==> src/rtl/odd_seq_pkg.sv <==
// Shared types and constants for the odd-counter test sequencer.
package odd_seq_pkg;

    typedef enum logic [1:0] {
        IDLE = 2'd0,
        UP   = 2'd1,
        DOWN = 2'd2,
        DONE = 2'd3
    } state_t;

    localparam logic [2:0] STEP_UP   = 3'd2;
    localparam logic [2:0] STEP_DN   = 3'd6;
    localparam logic [7:0] MISR_POLY = 8'h1D;

endpackage

==> src/rtl/odd_counter_sequencer_if.sv <==
// Control/status bundle between a run controller (master) and the sequencer (slave).
interface odd_counter_sequencer_if #(
    parameter int LEN_W = 8,
    parameter int SIG_W = 8
) ();
    logic             start;
    logic             abort;
    logic [LEN_W-1:0] up_len;
    logic [LEN_W-1:0] dn_len;
    logic             busy;
    logic             done;
    logic             err;
    logic [SIG_W-1:0] sig;

    modport master (
        output start, abort, up_len, dn_len,
        input  busy, done, err, sig
    );

    modport slave (
        input  start, abort, up_len, dn_len,
        output busy, done, err, sig
    );
endinterface

==> src/rtl/odd_seq_misr.sv <==
// Multiple-input signature register folding 3-bit counter samples into SIG_W bits.
module odd_seq_misr
    import odd_seq_pkg::*;
#(
    parameter int SIG_W = 8
) (
    input  logic             clk,
    input  logic             rst,
    input  logic             init,
    input  logic             en,
    input  logic [2:0]       d,
    output logic [SIG_W-1:0] sig
);
    localparam logic [SIG_W-1:0] POLY = SIG_W'(MISR_POLY);

    logic fb;
    assign fb = ^(sig & POLY);

    always_ff @(posedge clk) begin
        if (rst)       sig <= '0;
        else if (init) sig <= '1;
        else if (en)   sig <= {sig[SIG_W-2:0], fb} ^ {{(SIG_W-3){1'b0}}, d};
    end
endmodule

==> src/rtl/odd_counter_sequencer.sv <==
// Drives the odd up/down counter through an up then a down phase and checks every step.
// Optional MISR signature on sig when SEQ_MISR_EN is defined; otherwise sig is tied to 0.
module odd_counter_sequencer
    import odd_seq_pkg::*;
#(
    parameter int LEN_W = 8,
    parameter int SIG_W = 8
) (
    input  logic                    clk,
    input  logic                    rst,
    odd_counter_sequencer_if.slave  ctl,
    input  logic [2:0]              p_in,
    output logic                    x
);
    state_t           state, state_nx;
    logic [LEN_W-1:0] cnt, cnt_nx;
    logic [LEN_W-1:0] dn_lat, dn_lat_nx;
    logic [2:0]       prev_p;
    logic [2:0]       exp_p;
    logic             prev_x;
    logic             chk_vld;
    logic             accept, active, last, step_bad;

    assign accept = (state == IDLE) && ctl.start;
    assign active = (state == UP) || (state == DOWN);
    assign last   = (cnt == LEN_W'(1));

    // Counter sampled this cycle must be one step on from the previous sample.
    assign exp_p    = prev_p + (prev_x ? STEP_DN : STEP_UP);
    assign step_bad = active && (!p_in[0] || (chk_vld && (p_in != exp_p)));

    always_comb begin
        // NOTE: every variable gets a default first so no path leaves it unassigned (no latch).
        state_nx  = state;
        cnt_nx    = cnt;
        dn_lat_nx = dn_lat;
        unique case (state)
            IDLE: begin
                if (ctl.start) begin
                    dn_lat_nx = ctl.dn_len;
                    if (ctl.up_len != '0) begin
                        state_nx = UP;
                        cnt_nx   = ctl.up_len;
                    end else if (ctl.dn_len != '0) begin
                        state_nx = DOWN;
                        cnt_nx   = ctl.dn_len;
                    end else begin
                        state_nx = DONE;
                    end
                end
            end
            UP: begin
                if (ctl.abort) begin
                    state_nx = IDLE;
                    cnt_nx   = '0;
                end else if (last) begin
                    state_nx = (dn_lat != '0) ? DOWN : DONE;
                    cnt_nx   = dn_lat;
                end else begin
                    cnt_nx = cnt - LEN_W'(1);
                end
            end
            DOWN: begin
                if (ctl.abort || last) begin
                    state_nx = ctl.abort ? IDLE : DONE;
                    cnt_nx   = '0;
                end else begin
                    cnt_nx = cnt - LEN_W'(1);
                end
            end
            DONE:    state_nx = IDLE;
            default: state_nx = IDLE;
        endcase
    end

    // Outputs decode the next state so they change on the edge that enters it.
    always_ff @(posedge clk) begin
        // NOTE: sequential state uses non-blocking assignments only.
        if (rst) begin
            state    <= IDLE;
            cnt      <= '0;
            dn_lat   <= '0;
            x        <= 1'b0;
            ctl.busy <= 1'b0;
            ctl.done <= 1'b0;
            ctl.err  <= 1'b0;
            prev_p   <= '0;
            prev_x   <= 1'b0;
            chk_vld  <= 1'b0;
        end else begin
            state    <= state_nx;
            cnt      <= cnt_nx;
            dn_lat   <= dn_lat_nx;
            x        <= (state_nx == DOWN);
            ctl.busy <= (state_nx == UP) || (state_nx == DOWN);
            ctl.done <= (state_nx == DONE);
            if (accept) begin
                ctl.err <= 1'b0;
                chk_vld <= 1'b0;
            end else if (active) begin
                prev_p  <= p_in;
                prev_x  <= x;
                chk_vld <= 1'b1;
                if (step_bad) ctl.err <= 1'b1;
            end
        end
    end

`ifdef SEQ_MISR_EN
    logic [SIG_W-1:0] sig_q;

    odd_seq_misr #(.SIG_W(SIG_W)) u_misr (
        .clk  (clk),
        .rst  (rst),
        .init (accept),
        .en   (active),
        .d    (p_in),
        .sig  (sig_q)
    );

    assign ctl.sig = sig_q;
`else
    assign ctl.sig = '0;
`endif

endmodule

==> src/flat_wrapper.sv <==
// flat-port wrapper written by rule: the top's interface ports become plain ports
module odd_counter_sequencer_flat import odd_seq_pkg::*;
#(
    parameter int LEN_W = 8,
    parameter int SIG_W = 8
)
  (clk, rst, p_in, x, ctl_start, ctl_abort, ctl_up_len, ctl_dn_len, ctl_busy, ctl_done, ctl_err, ctl_sig);
  odd_counter_sequencer_if #(.LEN_W(LEN_W), .SIG_W(SIG_W)) ctl_i ();
  input  logic clk;
  input  logic rst;
  input  logic [2:0] p_in;
  output logic x;
  input wire logic [$bits(ctl_i.start)-1:0] ctl_start;
  input wire logic [$bits(ctl_i.abort)-1:0] ctl_abort;
  input wire logic [$bits(ctl_i.up_len)-1:0] ctl_up_len;
  input wire logic [$bits(ctl_i.dn_len)-1:0] ctl_dn_len;
  output wire logic [$bits(ctl_i.busy)-1:0] ctl_busy;
  output wire logic [$bits(ctl_i.done)-1:0] ctl_done;
  output wire logic [$bits(ctl_i.err)-1:0] ctl_err;
  output wire logic [$bits(ctl_i.sig)-1:0] ctl_sig;
  assign ctl_i.start = ctl_start;
  assign ctl_i.abort = ctl_abort;
  assign ctl_i.up_len = ctl_up_len;
  assign ctl_i.dn_len = ctl_dn_len;
  assign ctl_busy = ctl_i.busy;
  assign ctl_done = ctl_i.done;
  assign ctl_err = ctl_i.err;
  assign ctl_sig = ctl_i.sig;
  odd_counter_sequencer #(.LEN_W(LEN_W), .SIG_W(SIG_W)) u_core (.clk(clk), .rst(rst), .ctl(ctl_i), .p_in(p_in), .x(x));
endmodule
==> config.mk <==
export PLATFORM = asap7
export DESIGN_NAME = odd_counter_sequencer_flat
export DESIGN_NICKNAME = d
export VERILOG_FILES = /design/src/rtl/odd_seq_pkg.sv /design/src/rtl/odd_counter_sequencer_if.sv /design/src/rtl/odd_seq_misr.sv /design/src/rtl/odd_counter_sequencer.sv /design/src/flat_wrapper.sv
export SDC_FILE = /design/constraint.sdc
export NUM_CORES = 1
export LEC_CHECK = 0
export BUFFER_PORTS_ARGS = -buffer_cell BUFx2_ASAP7_75t_R
export CAP_MARGIN = 30
export CORE_MARGIN = 0.75
export CORE_UTILIZATION = 40
export CORNER = BC
export CTS_BUF_LIST = BUFx4_ASAP7_75t_R
export DETAILED_ROUTE_END_ITERATION = 6
export GPL_ROUTABILITY_DRIVEN = 0
export SYNTH_ARGS = -nofsm -noshare
export SYNTH_HDL_FRONTEND = slang
export SYNTH_SLANG_ARGS = --single-unit
==> constraint.sdc <==
# times in ps, capacitances in fF
create_clock -name clk -period 555 [get_ports clk]
set_input_delay 55.5 -clock clk [delete_from_list [all_inputs] [get_ports clk]]
set_output_delay 55.5 -clock clk [all_outputs]
set_load 1 [all_outputs]
# Word level (Yosys, flattened, before mapping)
# Cells that the tools add are included.
# totals
wordCells	58
output_inout_bits	12
in_bits	23
ff_bits	27
# classes
muxes	17
eq_ne	10
n_reduce_logical	18
add_sub_neg	2
n_bitwise	1
# op_table
op	n
$mux 8	6
$pmux 8 s3	1
$reduce_bool 8->1	3
$mux 2	6
$eq 2x2->1 const B	4
$eq 8x1->1 const B	1
$pmux 2 s4	1
$sub 8x1->8 const B	1
$reduce_and 2->1	3
$eq 2x1->1 const B	2
$logic_or 1x1->1	4
$add 3x3->3	1
$logic_and 1x1->1	3
$mux 3	1
$ne 3x3->1	1
$ne 3x3->1 const B	1
$reduce_and 3->1	1
$reduce_bool 3->1	1
$logic_not 2->1	1
$mux 1	2
$ne 2x2->1 const B	1
$reduce_or 2->1	1
$logic_not 1->1	1
$not 1->1	1

# Depth between registers and ports, before layout
# Gate-level depths: netlist of run 1.
# logic_depth
word_depth	7
depth_mapped	7
depth_no_buf	6

# Least setup slack after synthesis of run 1
# Ideal clock, no wire load.
# synth_path
kind	reg-to-reg
startpoint	register u_core.cnt[5]
endpoint	register, netlist name u_core.ctl.busy
required_ps	540.1
n_path_buf	1
synth_period_minus_slack_ps	213.2
setup_time_ps	14.9
arrival_ps	198.3
path_stages_with_launch	8
path_slack_ps	341.8
path_cell_list	DFFHQNx1 -> BUFx6f -> AND4x1 -> AND5x2 -> NAND3x2 -> OA211x2 -> XOR2x2 -> AND2x4
# synth_via
elab_chain_cells	6
word_cells_on_any_way	9
classes_between	3 x eq/ne; 4 x mux; 2 x reduce/logical
# synth_lines
item	line	rtl
start: declaration	odd_counter_sequencer.sv:16	logic [LEN_W-1:0] cnt, cnt_nx;
start signal: assignment	odd_counter_sequencer.sv:92	cnt <= cnt_nx;
$eq 8x1->1 (*)	odd_counter_sequencer.sv:26	assign last = (cnt == LEN_W'(1));
$mux 2 / $logic_or 1x1->1 (equally long branches)	odd_counter_sequencer.sv:56, odd_counter_sequencer.sv:64	
$mux 2, on equally long branches	odd_counter_sequencer.sv:53, odd_counter_sequencer.sv:64	
$pmux 2 s4 (*)	odd_counter_sequencer.sv:37	unique case (state)
$eq 2x1->1 / $eq 2x2->1 (equally long branches)	odd_counter_sequencer.sv:95	ctl.busy <= (state_nx == UP) || (state_nx == DOWN);
$logic_or 1x1->1 (*)	odd_counter_sequencer.sv:95	
# Mark *: on every way between the ends. The rest lies on a longest branch, timed or not.
# A chain may end at the register's enable or synchronous reset.

# Worst setup path in the final report of run 1
# layout_path
startpoint	register u_core.cnt[5]
endpoint	register, netlist name u_core.ctl.busy
# layout_via
elab_chain_cells	6
word_cells_on_any_way	9
classes_between	3 x eq/ne; 4 x mux; 2 x reduce/logical
# layout_lines
item	line
$eq 8x1->1 (*)	odd_counter_sequencer.sv:26
$mux 2 / $logic_or 1x1->1 (equally long branches)	odd_counter_sequencer.sv:56, odd_counter_sequencer.sv:64
$mux 2, on equally long branches	odd_counter_sequencer.sv:53, odd_counter_sequencer.sv:64
$pmux 2 s4 (*)	odd_counter_sequencer.sv:37
$eq 2x1->1 / $eq 2x2->1 (equally long branches)	odd_counter_sequencer.sv:95
$logic_or 1x1->1 (*)	odd_counter_sequencer.sv:95
# Marks and branches as above.

==> results of run 1 <==
[layout by cell type (no fill, tap or decap), types with 7 or more instances in the layout]
cell type,Yosys,final
NAND2x1,13,13
AO21x1,13,13
INVx1,19,19
AOI21x1,10,10
TIELOx1,1,8
NOR2x1,8,8
BUFx2,12,26
OR2x2,7,7
AND3x1,7,7
DFFHQNx1,27,27
OA211x2,19,19
[logic make-up after synthesis]
| family | after synthesis |
|---|---|
| and+or+nand+nor | 64 |
| AOI/OAI and AO/OA | 58 |
| buffers and inverters | 33 |
| DFF | 27 |
| xor gates and xnor gates | 9 |
| other | 1 |
[registers in the layout (all words and copies together), names as in the netlist]
| name | flops |
|---|---|
| u_core.dn_lat | 8 |
| u_core.prev_x | 1 |
| u_core.state | 2 |
| u_core.prev_p | 3 |
| u_core.cnt | 8 |
| u_core.ctl.err | 1 |
| u_core.ctl.done | 1 |
| u_core.x | 1 |
| u_core.chk_vld | 1 |
| u_core.ctl.busy | 1 |
[through the flow]
stage / utilization / power (mW)
floorplan: - / 0.144
global placement: 0.462 / 0.152
detailed placement: 0.462 / 0.152
CTS: 0.469 / 0.189
global route: 0.469 / 0.195
finish: 0.469 / 0.189
[layer usage]
metal | wire (um) | part of all wire
M7 | 0 | 0
M6 | 0 | 0
M5 | 19 | 0.040
M4 | 38 | 0.081
M3 | 213 | 0.45
M2 | 200 | 0.42
[layout make-up]
class	count	share of cell area
multi-input combinational	131	0.532
sequential	27	0.284
timing repair buffer	26	0.0683
tap	56	0.0589
inverter	19	0.0300
clock buffer	4	0.0147
tie	8	0.0126
[power by group]
group          total (mW)  internal, mW  switching [mW]
combinational      0.0598        0.0317          0.0282
clock              0.0398        0.0174          0.0224
sequential         0.0895        0.0816         0.00781
[path summary, 6_finish.rpt]
path,startpoint,endpoint,slack [ps]
max,u_core.cnt[5],u_core.ctl.busy,332
min,ctl_up_len[3],u_core.cnt[3],32
max reg2reg,u_core.cnt[5],u_core.ctl.busy,332
min reg2reg,u_core.ctl.err,u_core.ctl.err,45
[worst register-to-register path, stage by stage, from the launching register on]
cell and delay, ps:
DFFHQNx1 56, AND4x1 28, AND5x2 39, NAND3x2 16, OA211x2 37, XOR2x2 27, AND2x4 13
==> results.md, run 1 <==
- Die height: 9.35 um
- Clock skew: 2.15 ps
- Critical Path Slowest Stage Cell: DFFHQNx1
- Post-layout instance area: 27.7 um^2
- Sequential-to-total area share from yosys stat: 0.320
- Area grow syn2layout: 12.6%
- Multi-input gate area: 14.8 um^2
- RSZ-0062 raised after global routing: false
- WS Path Type: register to register
- Fin. Hold Viols: 0
- Critical path peak fanout: 6
- Worst Path Required: 589 ps
- M3 global-route usage: 0.127
- Cts hold-fix bufs: 0
- WP data arrival: around 260 ps
- Startpoint types: register
- DR pass1 iterations: 3
- Hold Slack: ~32 ps
- Setup violators final: 0
- Slew Limit Fails: 0
- Ys Warns: 1
- Slew @ Worst Pin: around 74 ps
- Worst slack, placed: 327 ps
- Top-count cell post-synth: DFFHQNx1
- P_leak: between 15 and 20 nW
- Maximum VDD drop: 1.34 mV
- Rel. slew slack: 0.770
- Core area: 59.2 um^2
- Grt M2 use: 0.161
- Final WL: 472 um
- Max Root-Sink Buffers: 2
- Syn_area_per_cell: 0.128 um^2
- Antenna fix cells: 0
- Ranking of synthesized cells by area: DFFHQNx1 32%, OA211x2 9.0%, AOI21x1 4.7%, AO21x1 4.6%, NAND2x1 4.6%
- Seq. cell area: 7.87 um^2
- Outcome: complete, no violations
- Initial DRC count: 40
- Yosys reg bits: 27
- Post-DP HPWL: ~370 um
- Inst Count DP: 267
- Syn Std Cell Area: about 25 um^2
- Post-route setup TNS: 0 ps
- Vias per inst: 6.63
- Simple-gate portion of the synthesized area: 0.266
- Cell Pwr Density: between 6000 and 7000 nW/um^2
- Yosys top cell by area: DFFHQNx1
- Number of global-route vias before repair: roughly 1700
- Crit path buf inv count: 0
- H-tree depth: 1
- Die W: 9.35 um
- Total GRT Usage: 0.0679
- Adder-Cell Fraction of Synth Area: 0
- Final cell count without fillers: 271
- Via count: between 1500 and 2000
- Hold Crit Class: primary input to register
- Crit path time final: 223 ps
- CP max stage delay: 56 ps
- Distinct cell type count after synthesis: 36
- Rows: 28
- Number of antenna-violating nets in the routed design: 0
- WHS Path Cells: 3
- XOR/XNOR share of the synthesized area: 0.0586
- Cell depth of the worst setup path: 6
- Combinational family with the most area after synthesis: compound AO/OA/AOI/OAI gates
- First-pass GRT wire length: between 700 and 800 um
- Fill cell count: between 300 and 400
- Post-synthesis compound-gate area fraction: 0.274
- Synth cell count leaders: 27 x DFFHQNx1, 19 x INVx1, 19 x OA211x2, 13 x AO21x1, 13 x NAND2x1
- WL per Instance: approximately 1.7 um
- Top-area cell type share of the netlist area: 0.320
- CP endpoint kind: register
- Root buffer cell: BUFx4
- Initial core utilization: 0.416
- Ports: 35
- Die ar.: 87.4 um^2
- Port bufs: 26
- Num CTS Buffers: 3
- Post-CTS Setup Bufs: 0
- Grt M4 use: 0.0169
- MaxCap Viol Count: 0
- Delay-heaviest family, CP: simple AND/OR/NAND/NOR gates
- Worst-skew pair later-pin latency: 41 ps
- Post-synth top flop: DFFHQNx1
- Global-route layer with the greatest usage: M2
- Remaining global-route overflow: 0
- Layout net count: around 240
- Setup WS post-layout: ~330 ps
- Post-DP Area: 27.3 um^2
- R2R depth: 6
- Post-Syn Instances: 192
- Share of layout cells above drive strength 1: 0.381
- Peak Freq: roughly 4500 MHz
- Largest net degree at the start of global routing: 17
- CTS tree: done
- Synth async-reset ratio: 0
- Period utilization: 0.402
- Reg clk slew, reported paths: between 20 and 25 ps
- Post-CTS Resized: 0
- Clock sinks: 27
- Worst path cell trace: AND4x1 > AND5x2 > NAND3x2 > OA211x2 > XOR2x2 > AND2x4
- Post-route DRC: 0
(Power assumes the default switching activity.)
==> inputs of run 2 (changes only) <==
==> constraint.sdc (replaced) <==
# times in ps, capacitances in fF
create_clock -name clk -period 230 [get_ports clk]
set_input_delay 23 -clock clk [delete_from_list [all_inputs] [get_ports clk]]
set_output_delay 23 -clock clk [all_outputs]
set_load 1 [all_outputs]
==> results.md, run 2 (synthesis results as in run 1) <==
- WP data arrival: 244 ps (-13 ps)
- Slew Limit Fails: 0 (unchanged)
- Post-route setup TNS: 0 ps (unchanged)
- Post-CTS Setup Bufs: 0 (unchanged)
- Outcome: complete, no violations
- Reg-to-Reg Start: u_core.cnt[4]
- Clock sinks: 27 (unchanged)
- Hold Slack: 1.05 ps (-31.0 ps)
- Sequential power share: 0.464 (-0.009)
- Comb power frac: 0.343 (+0.026)
- WS Path Type: register to register
- CTS tree: done
- Rel. slew slack: 0.759 (-0.0112)
- Slew @ Worst Pin: 77.2 ps (+3.60 ps)
- Die ar.: 87.4 um^2 (unchanged)
- Critical R2R Capture: u_core.ctl.busy
- Vias per inst: 6.63 (about the same)
- Leading cell types in the layout, fill and taps excluded: 29 x BUFx2, 27 x DFFHQNx1, 19 x INVx1, 19 x OA211x2
- Crit path time final: 209 ps (-13.6 ps)
- Post-CTS Resized: 0 (unchanged)
- Die W: 9.35 um (unchanged)
- Worst Path Required: 265 ps (-325 ps)
- WHS Path Cells: 3 (unchanged)
- Final cell count without fillers: 283 (+4.4%)
- Tot Pwr: 0.457 mW (+140%)
- Antenna fix cells: 0 (unchanged)
- Initial DRC count: 26 (-35%)
- Rows: 28 (unchanged)
- Post-layout instance area: 28.7 um^2 (+3.5%)
- Critical path peak fanout: 6 (unchanged)
- Post-route DRC: 0 (unchanged)
- Port bufs: 26 (unchanged)
- Largest net degree at the start of global routing: 17 (unchanged)
- WL per Instance: 1.71 um (-1.6%)
- Share of layout cells above drive strength 1: 0.414 (+0.0327)
- Hold Crit Class: primary input to register
- P_leak: 17.0 nW (+5.8%)
- Root buffer cell: BUFx4
- Largest registers: u_core.cnt x8, u_core.dn_lat x8, u_core.prev_p x3
- First-pass GRT wire length: 803 um (+5.4%)
- Max Root-Sink Buffers: 2 (unchanged)
- Fin. Hold Viols: 0 (unchanged)
- Final WL: 485 um (+2.8%)
- Core area: 59.2 um^2 (unchanged)
- Worst-skew pair later-pin latency: 41 ps (about the same)
- Clk pwr share: 0.193 (-0.017)
- DR pass1 iterations: 2 (-1)
- Post-DP HPWL: 380 um (+2.7%)
- Cell Pwr Density: 15900 nW/um^2 (+130%)
- Most common cell after layout, fill and taps aside: BUFx2
- Remaining global-route overflow: 0 (unchanged)
- Critical Path Start: u_core.cnt[4]
- Inst Count DP: 276 (+3.4%)
- Hold path startpoint: ctl_up_len[4]
- Initial core utilization: 0.416 (unchanged)
- R2R Setup Slk: 21 ps (-311 ps)
- Worst slack, placed: 17.1 ps (-310 ps)
- MaxCap Viol Count: 0 (unchanged)
- Die height: 9.35 um (unchanged)
- CP endpoint kind: register
- Peak Freq: 4770 MHz (+6.5%)
- R2R depth: 6 (unchanged)
- Clock skew: 2.35 ps (+0.206 ps)
- Number of global-route vias before repair: 1785 (+4.9%)
- Number of antenna-violating nets in the routed design: 0 (unchanged)
- P_sw: 0.143 mW (+150%)
- Pint: 0.314 mW (+140%)
- RSZ-0062 raised after global routing: false
- H-tree depth: 1 (unchanged)
- Switching share of power: 0.313 (+0.00451)
- Area grow syn2layout: 16.5%
- Setup violators final: 0 (unchanged)
- Layout net count: 251 (+5.0%)
- Reg clk slew, reported paths: 21 ps (about the same)
- Via count: 1877 (+4.5%)
- Startpoint types: register
- Setup WS post-layout: 20.5 ps (-311 ps)
- Period utilization: 0.911 (+0.509)
- WHS Endpoint: u_core.cnt[4]
- Ports: 35 (unchanged)
- Maximum VDD drop: 3.60 mV (+170%)
- Final core occ: 0.485 (+0.0163)
- Total GRT Usage: 0.0714 (+0.00347)
- Num CTS Buffers: 3 (unchanged)
- Post-DP Area: 28.1 um^2 (+2.9%)
==> run 2: cell types whose count changed in the layout (fill, tap and decap cells not counted) <==
cell	before	now
BUFx3	0	9
BUFx2	26	29
BUFx4	4	3
INVx2	0	1
==> run 2: power groups by stage <==
stage	sequential [mW]	clock (mW)	combinational, mW
floorplan	0.219	0	0.127
finish	0.212	0.0880	0.157
global placement	0.219	0	0.156
CTS	0.212	0.0890	0.156
detailed placement	0.219	0	0.155
global route	0.213	0.0938	0.164
==> run 2: critical path, stage by stage (launching register included) <==
cell and delay, ps:
DFFHQNx1 49, AND4x1 26, AND5x2 39, NAND3x2 14, OA211x2 35, XOR2x2 26
AND2x4 13
==> run 2: metal layers <==
metal	vias up	routed length, um	GRT usage	part of all wire
M1	737	-	-	-
M2	1008	211	0.173	0.44
M3	103	222	0.134	0.46
M4	29	33	0.0155	0.068
M5	0	17	0.0241	0.035
M6	0	0	0	0
M7	-	0	0	0
==> run 2: how the worst max path moves through the flow <==
stage | to | slack [ps]
after global routing | u_core.ctl.busy | 17
after floorplan | u_core.ctl.busy | 17
final | u_core.ctl.busy | 21
after CTS | u_core.ctl.busy | 21
after global placement | u_core.ctl.busy | 19
after detailed placement | u_core.ctl.busy | 17
==> run 2: what timing repair did <==
| action | in CTS | in global routing |
|---|---|---|
| endpoints found under the hold margin | 2 | 1 |
| endpoints found under the setup margin | 0 | 0 |
| hold buffers | 2 | 1 |
==> run 2: final cells by class <==
cell class | instances | area, um^2
Tie cell | 8 | 0.350
Inverter | 19 | 0.831
Clock buffer | 3 | 0.306
Clock inverter | 1 | 0.0583
Tap cell | 56 | 1.63
Fill cell | 320 | 30.5
Sequential cell | 27 | 7.87
Timing Repair Buffer | 38 | 2.90
Multi-Input combinational cell | 131 | 14.8
==> inputs of run 3 (changes only) <==
--- a/config.mk
+++ b/config.mk
@@ -5,8 +5,8 @@
 export SDC_FILE = /design/constraint.sdc
 export NUM_CORES = 1
 export LEC_CHECK = 0
+export ABC_AREA = 1
 export BUFFER_PORTS_ARGS = -buffer_cell BUFx2_ASAP7_75t_R
-export CAP_MARGIN = 30
 export CORE_MARGIN = 0.75
 export CORE_UTILIZATION = 40
 export CORNER = BC
==> results.md, run 3 <==
- Post-synth top flop: DFFHQNx1
- Die W: 9.95 um (+6.5%)
- Syn Std Cell Area: 28.6 um^2 (+16%)
- Rel. slew slack: 0.668 (-0.0905)
- Die height: 9.95 um (+6.5%)
- Layout net count: 302 (+20%)
- Via count: 1967 (+4.8%)
- Slew Limit Fails: 0 (unchanged)
- Reg clk slew, reported paths: 22 ps (+2 ps)
- CTS tree: done
- Syn_area_per_cell: 0.115 um^2 (-10%)
- Number of antenna-violating nets in the routed design: 0 (unchanged)
- Remaining global-route overflow: 0 (unchanged)
- CP endpoint kind: register
- Ys Warns: 1 (unchanged)
- Area grow syn2layout: 13.3%
- Final core occ: 0.459 (-0.0257)
- Fin. Hold Viols: 0 (unchanged)
- Setup violators final: 0 (unchanged)
- First-pass GRT wire length: 884 um (+10%)
- Crit path time final: 205 ps (-4.24 ps)
- Clock skew: 2.66 ps (+0.310 ps)
- Number of global-route vias before repair: 1948 (+9.1%)
- Leading cell types in the layout, fill and taps excluded: 31 x INVx1, 31 x BUFx2, 30 x NOR2x1, 29 x NAND2x1, 27 x DFFHQNx1
- Distinct cell type count after synthesis: 28 (-22%)
- P_leak: 18.5 nW (+9.3%)
- R2R depth: 8 (+2)
- Top-count cell post-synth: INVx1
- Hold Crit Class: primary input to register
- Ranking of synthesized cells by area: DFFHQNx1 28%, NOR2x1 9.2%, NAND2x1 8.9%, AOI21x1 8.6%, OAI21x1 7.8%
- Startpoint types: register
- Yosys reg bits: 27 (unchanged)
- Share of layout cells above drive strength 1: 0.317 (-0.0976)
- Cell Pwr Density: 15000 nW/um^2 (-5.6%)
- R2R Setup Slk: 25 ps (+4 ps)
- Yosys top cell by area: DFFHQNx1
- Outcome: complete, no violations
- Reg-to-Reg Start: u_core.state[1]
- RSZ-0062 raised after global routing: false
- Total GRT Usage: 0.0700 (-0.00135)
- Post-Syn Instances: 248 (+29%)
- Rows: 31 (+11%)
- Antenna fix cells: 0 (unchanged)
- Hold path startpoint: p_in[2]
- Post-route DRC: 0 (unchanged)
- WP data arrival: 237 ps (-8 ps)
- Largest registers: u_core.cnt x8, u_core.dn_lat x8, u_core.prev_p x3
- H-tree depth: 1 (unchanged)
- WHS Path Cells: 2 (-1)
- Clock sinks: 27 (unchanged)
- Port bufs: 26 (unchanged)
- Num CTS Buffers: 3 (unchanged)
- DR pass1 iterations: 3 (+1)
- Top-area cell type share of the netlist area: 0.276 (-0.0440)
- Initial DRC count: 29 (+12%)
- MaxCap Viol Count: 0 (unchanged)
- Critical R2R Capture: u_core.cnt[7]
- Die ar.: 99.0 um^2 (+13%)
- Critical Path Slowest Stage Cell: DFFHQNx1
- Tot Pwr: 0.486 mW (+6.5%)
- Max Root-Sink Buffers: 2 (unchanged)
- WL per Instance: 1.53 um (-11%)
- Vias per inst: 5.79 (-13%)
- WS Path Type: register to register
- Largest net degree at the start of global routing: 17 (unchanged)
- Final WL: 521 um (+7.4%)
- CP max stage delay: 53 ps (+4 ps)
- Root buffer cell: BUFx4
- Post-CTS Setup Bufs: 0 (unchanged)
- Final cell count without fillers: 340 (+20%)
- Post-DP HPWL: 434 um (+14%)
- Critical path peak fanout: 13 (+7)
- Synth async-reset ratio: 0 (unchanged)
- Post-route setup TNS: 0 ps (unchanged)
- WHS Endpoint: u_core.prev_p[2]
- Period utilization: 0.892 (-0.0184)
- Peak Freq: 4870 MHz (+2.1%)
- Sequential-to-total area share from yosys stat: 0.276 (-0.0440)
- Ports: 35 (unchanged)
- Worst-skew pair later-pin latency: 42 ps (about the same)
- Core area: 70.5 um^2 (+19%)
- Inst Count DP: 331 (+20%)
- Initial core utilization: 0.405 (-0.0110)
- Synth cell count leaders: 31 x INVx1, 30 x NOR2x1, 29 x NAND2x1, 27 x DFFHQNx1, 21 x AOI21x1
- Maximum VDD drop: 3.21 mV (-11%)
- Worst Path Required: 262 ps (-3 ps)
- Slew @ Worst Pin: 106 ps (+29.0 ps)
- Worst path cell trace: INVx1 > NOR2x1 > NOR2x2 > INVx8 > NOR2x2 > NOR2x1 > OAI21x1 > AOI21x1
## run 3: how the worst max path moves through the flow
stage	cells after the start	slack, ps	start	end
3_3_place_gp	8	29	u_core.state[1]	u_core.cnt[7]
5_1_grt	8	16	u_core.state[1]	u_core.cnt[7]
4_1_cts	8	26	u_core.state[1]	u_core.cnt[7]
6_report	8	25	u_core.state[1]	u_core.cnt[7]
3_5_place_dp	8	28	u_core.state[1]	u_core.cnt[7]
2_1_floorplan	7	47	u_core.state[1]	u_core.cnt[7]
## run 3: cell families after synthesis
kind of cell,synth area share
other,0.00153
buffers and inverters,0.109
AOI/OAI and AO/OA,0.297
xor gates and xnor gates,0.0449
and+or+nand+nor,0.272
DFF,0.276
## run 3: per-stage QoR
step	setup slack [ps]	area, um^2	hold slack (ps)
detailed placement	28.0	31.7	36.9
global placement	28.9	31.7	36.0
global route	15.5	32.4	0.835
CTS	26.0	32.4	1.24
finish	24.8	32.4	1.66
floorplan	47.1	28.9	28.6
## run 3: layout make-up
class / count / area [um^2]
Tap cell: 62 / 1.81
Clock buffer: 3 / 0.306
Timing Repair Buffer: 35 / 2.61
Sequential cell: 27 / 7.87
Fill cell: 408 / 38.1
Multi-Input combinational cell: 167 / 17.5
Tie cell: 8 / 0.350
Inverter: 37 / 1.84
Clock inverter: 1 / 0.0583
## run 3: worst max-delay path, delay by kind of cell (launching register included)
family / cells / cell delay (ps)
AO/OA/AOI/OAI: 2 / 20
buffers and inverters: 2 / 29
flip-flops: 1 / 53
AND/OR/NAND/NOR: 4 / 89
## run 3: repair_timing
| item | in CTS | in global routing |
|---|---|---|
| hold buffers | 5 | 0 |
| endpoints found under the hold margin | 6 | 0 |
| gates resized for setup | 0 | 0 |
## run 3: metal layers
layer	GRT usage	routed length, um	vias to the layer above
M7	0	0	-
M6	0	0	0
M5	0.0156	11	0
M4	0.0165	35	16
M3	0.141	247	78
M2	0.165	226	1033
M1	-	-	840
## run 3: where the power goes
| group | switching [mW] | internal, mW | leakage [nW] |
|---|---|---|---|
| clock | 0.0569 | 0.0332 | 0.261 |
| sequential | 0.0177 | 0.197 | 4.36 |
| combinational | 0.0991 | 0.0828 | 13.9 |
| total | 0.174 | 0.313 | 18.5 |
